$ cat src/rtl/karatsuba_pkg.sv
// Shared constants and FSM encoding for the sequential Karatsuba GF(2)[x] multiplier.
package karatsuba_pkg;

  localparam int unsigned N = 233;
  localparam int unsigned L = 116;
  localparam int unsigned H = N - L;

  typedef enum logic [2:0] {
    IDLE    = 3'd0,
    MUL_HH  = 3'd1,
    MUL_LL  = 3'd2,
    MUL_MM  = 3'd3,
    COMBINE = 3'd4,
    DONE    = 3'd5
  } state_e;

endpackage

$ cat src/rtl/clmul_serial.sv
// Bit-serial W x W carry-less multiplier, MSB-first Horner scheme, one multiplier bit per cycle.
module clmul_serial #(
  parameter int unsigned W = 117
) (
  input  logic            clk,
  input  logic            rst,
  input  logic            load,
  input  logic            step,
  input  logic [W-1:0]    x,
  input  logic [W-1:0]    y,
  output logic [2*W-2:0]  prod_c
);

  localparam int unsigned AW   = 2*W - 1;
  localparam int unsigned ACCW = AW - 1;

  logic [W-1:0]    x_r;
  logic [W-1:0]    y_r;
  logic [ACCW-1:0] acc;

  // Accumulator value after the current step; after the final step this is the full product.
  assign prod_c = {acc, 1'b0} ^ (y_r[W-1] ? AW'(x_r) : '0);

  // Load consumes the multiplier MSB in the same cycle, so W cycles cover all W bits.
  always_ff @(posedge clk or negedge rst) begin
    if (!rst) begin
      x_r <= '0;
      y_r <= '0;
      acc <= '0;
    end else if (load) begin
      x_r <= x;
      y_r <= {y[W-2:0], 1'b0};
      acc <= y[W-1] ? ACCW'(x) : '0;
    end else if (step) begin
      y_r <= {y_r[W-2:0], 1'b0};
      acc <= prod_c[ACCW-1:0];
    end
  end

endmodule

$ cat src/rtl/karatsuba_seq_ctrl.sv
// Sequential one-level Karatsuba carry-less multiplier: three half-width products on one
// shared serial multiplier, then an XOR-only recombination.
module karatsuba_seq_ctrl #(
  parameter int unsigned N = karatsuba_pkg::N,
  parameter int unsigned L = karatsuba_pkg::L
) (
  input  logic           clk,
  input  logic           rst,
  input  logic           start,
  output logic           in_ready,
  input  logic [N-1:0]   a,
  input  logic [N-1:0]   b,
  input  logic           abort,
  output logic           out_valid,
  input  logic           out_ready,
  output logic [2*N-1:0] c
);

  import karatsuba_pkg::*;

  localparam int unsigned HW = N - L;
  localparam int unsigned PW = 2*HW - 1;
  localparam int unsigned CW = 2*N;
  localparam int unsigned BW = $clog2(HW);

  state_e          state;
  state_e          state_nxt;
  logic [N-1:0]    a_r;
  logic [N-1:0]    b_r;
  logic [BW-1:0]   cnt;
  logic [PW-1:0]   p_hh;
  logic [PW-1:0]   p_ll;
  logic [PW-1:0]   p_mm;
  logic            in_mul_c;
  logic            last_bit_c;
  logic            mul_load_c;
  logic            mul_step_c;
  logic [HW-1:0]   a_hi_c;
  logic [HW-1:0]   a_lo_c;
  logic [HW-1:0]   b_hi_c;
  logic [HW-1:0]   b_lo_c;
  logic [HW-1:0]   mul_x_c;
  logic [HW-1:0]   mul_y_c;
  logic [PW-1:0]   mul_prod_c;
  logic [CW-1:0]   c_nxt_c;

  assign a_hi_c = a_r[N-1:L];
  assign b_hi_c = b_r[N-1:L];
  assign a_lo_c = HW'(a_r[L-1:0]);
  assign b_lo_c = HW'(b_r[L-1:0]);

  assign c_nxt_c = (CW'(p_hh) << (2*L)) ^ (CW'(p_hh ^ p_ll ^ p_mm) << L) ^ CW'(p_ll);

  // Multiplier control and operand select for the active partial product.
  always_comb begin
    in_mul_c   = (state == MUL_HH) || (state == MUL_LL) || (state == MUL_MM);
    last_bit_c = in_mul_c && (cnt == BW'(HW-1));
    mul_load_c = in_mul_c && (cnt == '0);
    mul_step_c = in_mul_c && (cnt != '0);
    mul_x_c    = a_hi_c;
    mul_y_c    = b_hi_c;
    case (state)
      MUL_LL: begin
        mul_x_c = a_lo_c;
        mul_y_c = b_lo_c;
      end
      MUL_MM: begin
        mul_x_c = a_hi_c ^ a_lo_c;
        mul_y_c = b_hi_c ^ b_lo_c;
      end
      default: ;
    endcase
  end

  always_comb begin
    state_nxt = state;
    case (state)
      IDLE:    if (start) state_nxt = MUL_HH;
      MUL_HH:  if (last_bit_c) state_nxt = MUL_LL;
      MUL_LL:  if (last_bit_c) state_nxt = MUL_MM;
      MUL_MM:  if (last_bit_c) state_nxt = COMBINE;
      COMBINE: state_nxt = DONE;
      DONE:    if (out_ready && out_valid) state_nxt = IDLE;
      default: state_nxt = IDLE;
    endcase
    if (abort && (state != IDLE)) state_nxt = IDLE;
  end

  always_ff @(posedge clk or negedge rst) begin
    if (!rst) state <= IDLE;
    else      state <= state_nxt;
  end

  // Datapath and registered outputs; partial products are taken on each MUL state's last bit.
  always_ff @(posedge clk or negedge rst) begin
    if (!rst) begin
      a_r       <= '0;
      b_r       <= '0;
      cnt       <= '0;
      p_hh      <= '0;
      p_ll      <= '0;
      p_mm      <= '0;
      c         <= '0;
      in_ready  <= 1'b1;
      out_valid <= 1'b0;
    end else begin
      if ((state == IDLE) && start) begin
        a_r <= a;
        b_r <= b;
      end
      cnt <= (in_mul_c && (state_nxt == state)) ? cnt + BW'(1) : '0;
      if (last_bit_c) begin
        case (state)
          MUL_HH:  p_hh <= mul_prod_c;
          MUL_LL:  p_ll <= mul_prod_c;
          default: p_mm <= mul_prod_c;
        endcase
      end
      if ((state == COMBINE) && !abort) c <= c_nxt_c;
      in_ready  <= (state_nxt == IDLE);
      out_valid <= (state == DONE) && (state_nxt == DONE);
    end
  end

  clmul_serial #(.W(HW)) u_mul (
    .clk    (clk),
    .rst    (rst),
    .load   (mul_load_c),
    .step   (mul_step_c),
    .x      (mul_x_c),
    .y      (mul_y_c),
    .prod_c (mul_prod_c)
  );

endmodule
$ cat config.mk
export PLATFORM = ihp-sg13g2
export DESIGN_NAME = karatsuba_seq_ctrl
export DESIGN_NICKNAME = d
export VERILOG_FILES = /design/src/rtl/karatsuba_pkg.sv /design/src/rtl/clmul_serial.sv /design/src/rtl/karatsuba_seq_ctrl.sv
export SDC_FILE = /design/constraint.sdc
export NUM_CORES = 2
export LEC_CHECK = 0
export CAP_MARGIN = 40
export CORE_UTILIZATION = 33
export DETAILED_ROUTE_END_ITERATION = 10
export DONT_BUFFER_PORTS = 1
export MAX_ROUTING_LAYER = Metal4
export PLACE_DENSITY = 0.58
export SLEW_MARGIN = 10
export SYNTH_ARGS = -nofsm -noshare
export SYNTH_HDL_FRONTEND = slang
export SYNTH_SLANG_ARGS = --single-unit
$ cat constraint.sdc
create_clock -name clk -period 2.95 [get_ports clk]
set_input_delay 0.1475 -clock clk [delete_from_list [all_inputs] [get_ports clk]]
set_output_delay 0.1475 -clock clk [all_outputs]
set_load 0.1 [all_outputs]
==> flow_summary.yaml <==
worst_setup_path:
  timing.critical_path.fanout_max: 8
  endpoint_kind: "asynchronous set/reset pin"
  critical_path_required_ns: 3.26
  worst_setup_path_start_kind: "input pin"
  cp_data_arrival_time_ns: 3.13
  critical_path_class: "in -> async"
die:
  fp.dieArea_sq_um: 582100
  initial_core_util: 0.3311
  num_tap_cells: 0
  floorplan.rows: 192
  ios: 939
  die_height_um: 763.0
  die_x_um: 763.0
  floorplan.core_area_sq_um: 528100
placement:
  place_inst: 8556
  io_buffer_count: 0
  dp.final_hpwl_um: 316800
  place.gp.congestion: 0.7092
  dp_worst_setup_slack_ns: -0.1690
grt:
  globalRouteOverflowTotal: 0
  grt_max_degree: 17
  grt_antenna_before_repair: 18
  grtUsageTotal: 0.1203
  first_global_vias: 69240
  grt_pass1_wl_um: 587100
cts:
  cts_htree_levels: 6
  numClockSinks: 2107
  path_clk_slew_ns: 0.02
  post-cts-setup-buffers: 0
  cts_tree: "built"
  cts_root_buf: "sg13g2_buf_16"
  clock_latency_late_sink_ns: 0.49
  cts-buffers-inserted: 333
  cts_max_path_buffers: 4
timing:
  finalCriticalPeriod_ns: 2.823
  grt_setup_unrepaired: "false"
  timing.max_slew.rel_slack: 0.6890
  pins_over_their_fanout_limit: 4
  max_freq_mhz: 354.2
  setup_viol: 0
  final-max-slew-violation-count: 0
  timing.final.crit_share: 0.9570
  final.setup_skew_ns: 0.02080
  whs_ns: 0.1733
  post-route-worst-setup-slack_ns: 0.1268
  tightest_slew_ns: 0.7798
  final-hold-violation-count: 0
cells_and_area:
  layout_commonest_cell: "sg13g2_dfrbpq_1"
  non_filler_cells_final: 9701
  nFillCells: 30770
  layout_common_cells: "sg13g2_dfrbpq_1 (2107), sg13g2_mux2_1 (1164), sg13g2_buf_1 (1063)"
  drive_gt1_frac: 0.06151
  area_growth_pct: 16.62
  nets_finish: 10100
worst_hold_path:
  hold_class: "in -> reg"
logic_synthesis:
  synth.cell_area_sq_um: 174900
  ys.warnings.count: 1
  synth_largest_type_area_fraction: 0.5902
  fraction_of_the_yosys_area_taken_by_sequential_cells: 0.5902
  postSynthCellCount: 7944
  mappedNetlistNets: 8415
  synth_cell_types: 35
  yosys.area.top_type: "sg13g2_dfrbpq_1"
  syn_area_per_cell_sq_um: 22.01
  flip_flop_and_latch_count_after_synthesis: 2107
  synthTopCellsByArea: "sg13g2_dfrbpq_1 (59%), sg13g2_mux2_1 (12%), sg13g2_a21oi_1 (3.3%)"
run:
  max_cap_violations: 0
routing:
  routed_wire_length_per_instance_um: 42.44
  drc_errors: 0
  initialDrtViolationCount: 3528
  viasPerCell: 6.730
  wl_um: 411700
  routed-via-count: 65290
  antenna_violating_nets_post_route: 0
  drtPass1Iterations: 5
power:
  peakVddDrop_mv: 14.58
  power.density_cell_area_nw_per_um2: 415.7
  leakagePower_nw: 21960
status:
  failing_checks: "fanout limit"
  status: "complete, but fails checks"
[power breakdown]
group	switching [mW]	internal, mW
clock network	9.31	19.1
registers	2.77	43.8
logic	5.13	4.66
total	17.2	67.5
[per-stage QoR]
stage	utilization	total power [mW]	cell area (sq um)	setup TNS (ns)
final	0.3862	84.78	203900	0
after detailed placement	0.3297	55.01	174100	-2.680
after CTS	0.3860	84.77	203900	0
after global placement	0.3297	54.74	174100	-0.9871
after floorplan	-	51.79	174900	0
after global routing	0.3862	87.24	203900	0
[per-layer routing]
metal | global-route usage | up-vias | wire, um
Metal1 | - | 32450 | -
Metal2 | 0.2012 | 31490 | 206000
Metal3 | 0.1489 | 1353 | 193200
Metal4 | 0.004273 | 0 | 12430
Metal5 | - | - | 0
[kinds of logic after synthesis]
group / count (synthesis) / synth area share
buf+inv: 885 / 0.06861
other cells: 1 / 0.00004150
xor+xnor: 705 / 0.05852
flops: 2107 / 0.5902
compound gates: 1517 / 0.08895
mux: 1164 / 0.1208
simple gates: 1565 / 0.07286
[cells in the mapped netlist]
library cell and n:
sg13g2_nor2_2 3, sg13g2_xor2_1 348, sg13g2_a221oi_1 116, sg13g2_nor2b_2 1, sg13g2_nand2_1 357, sg13g2_or3_1 1
sg13g2_nor4_2 1, sg13g2_nand3_1 179, sg13g2_nand2_2 3, sg13g2_a21oi_2 60, sg13g2_mux2_1 1164, sg13g2_buf_2 108
sg13g2_or2_1 2, sg13g2_nor2b_1 2, sg13g2_buf_4 153, sg13g2_inv_1 299, sg13g2_a22oi_1 117, sg13g2_nand3b_1 1
sg13g2_a21o_1 173, sg13g2_and2_1 119, sg13g2_dfrbpq_1 2107, sg13g2_a21oi_1 637, sg13g2_buf_8 220, sg13g2_xnor2_1 357
sg13g2_nor2_1 593, sg13g2_nor4_1 2, sg13g2_o21ai_1 414, sg13g2_and2_2 1, sg13g2_buf_16 32, sg13g2_nand4_1 117
sg13g2_tielo 1, sg13g2_nor3_1 62, sg13g2_nand2b_1 119, sg13g2_buf_1 73, sg13g2_nor3_2 2
[cell type report]
cell class / instances / area (sq um) / share of cell area
timing repair buffer: 1940 / 21710 / 0.1065
clock inverter: 2 / 16.33 / 0.00008007
sequential: 2107 / 103200 / 0.5061
inverter: 299 / 1628 / 0.007980
multi-input combinational: 4951 / 59650 / 0.2925
clock buffer: 389 / 17650 / 0.08652
tie: 1 / 7.258 / 0.00003559
antenna: 12 / 65.32 / 0.0003203
[flip-flops by register name, indices dropped and copies added, names as in the netlist, 3 cells and up]
name and count:
u_mul.acc 232, u_mul.y_r 116, a_r 233, p_hh 233, c 465, u_mul.x_r 117
state 3, b_r 233, cnt 7, p_ll 233, p_mm 233
[repair_timing]
item	4_1_cts	5_1_grt
hold buffers	741	1
endpoints found under the setup margin	0	8
resized for setup	0	1
hold endpoints to repair	486	1
[critical path, stage by stage]
cell and delay (ns):
sg13g2_buf_8 0.06, sg13g2_dlygate4sd3_1 0.36, sg13g2_buf_1 0.13, sg13g2_buf_1 0.16, sg13g2_buf_1 0.18, sg13g2_buf_8 0.11, sg13g2_buf_1 0.16, sg13g2_buf_1 0.26
sg13g2_buf_8 0.13, sg13g2_buf_1 0.26, sg13g2_buf_2 0.23, sg13g2_buf_1 0.24, sg13g2_buf_1 0.18, sg13g2_buf_1 0.23, sg13g2_buf_1 0.26
[final timing paths]
path | from | endpoint | slack [ns] | cells after the start
min in group asynchronous | rst | p_hh[124]$_DFFE_PN0P_ | 0.20 | 3
max reg2reg | state[0]$_DFF_PN0_ | c[147]$_DFFE_PN0P_ | 0.48 | 9
max in group clk | state[0]$_DFF_PN0_ | c[147]$_DFFE_PN0P_ | 0.48 | 9
min | b[15] | b_r[15]$_DFFE_PN0P_ | 0.17 | 2
min reg2reg | p_mm[76]$_DFFE_PN0P_ | p_mm[76]$_DFFE_PN0P_ | 0.29 | 2
max | rst | p_mm[94]$_DFFE_PN0P_ | 0.13 | 15
Note: power is estimated with default switching activity, not from simulation.
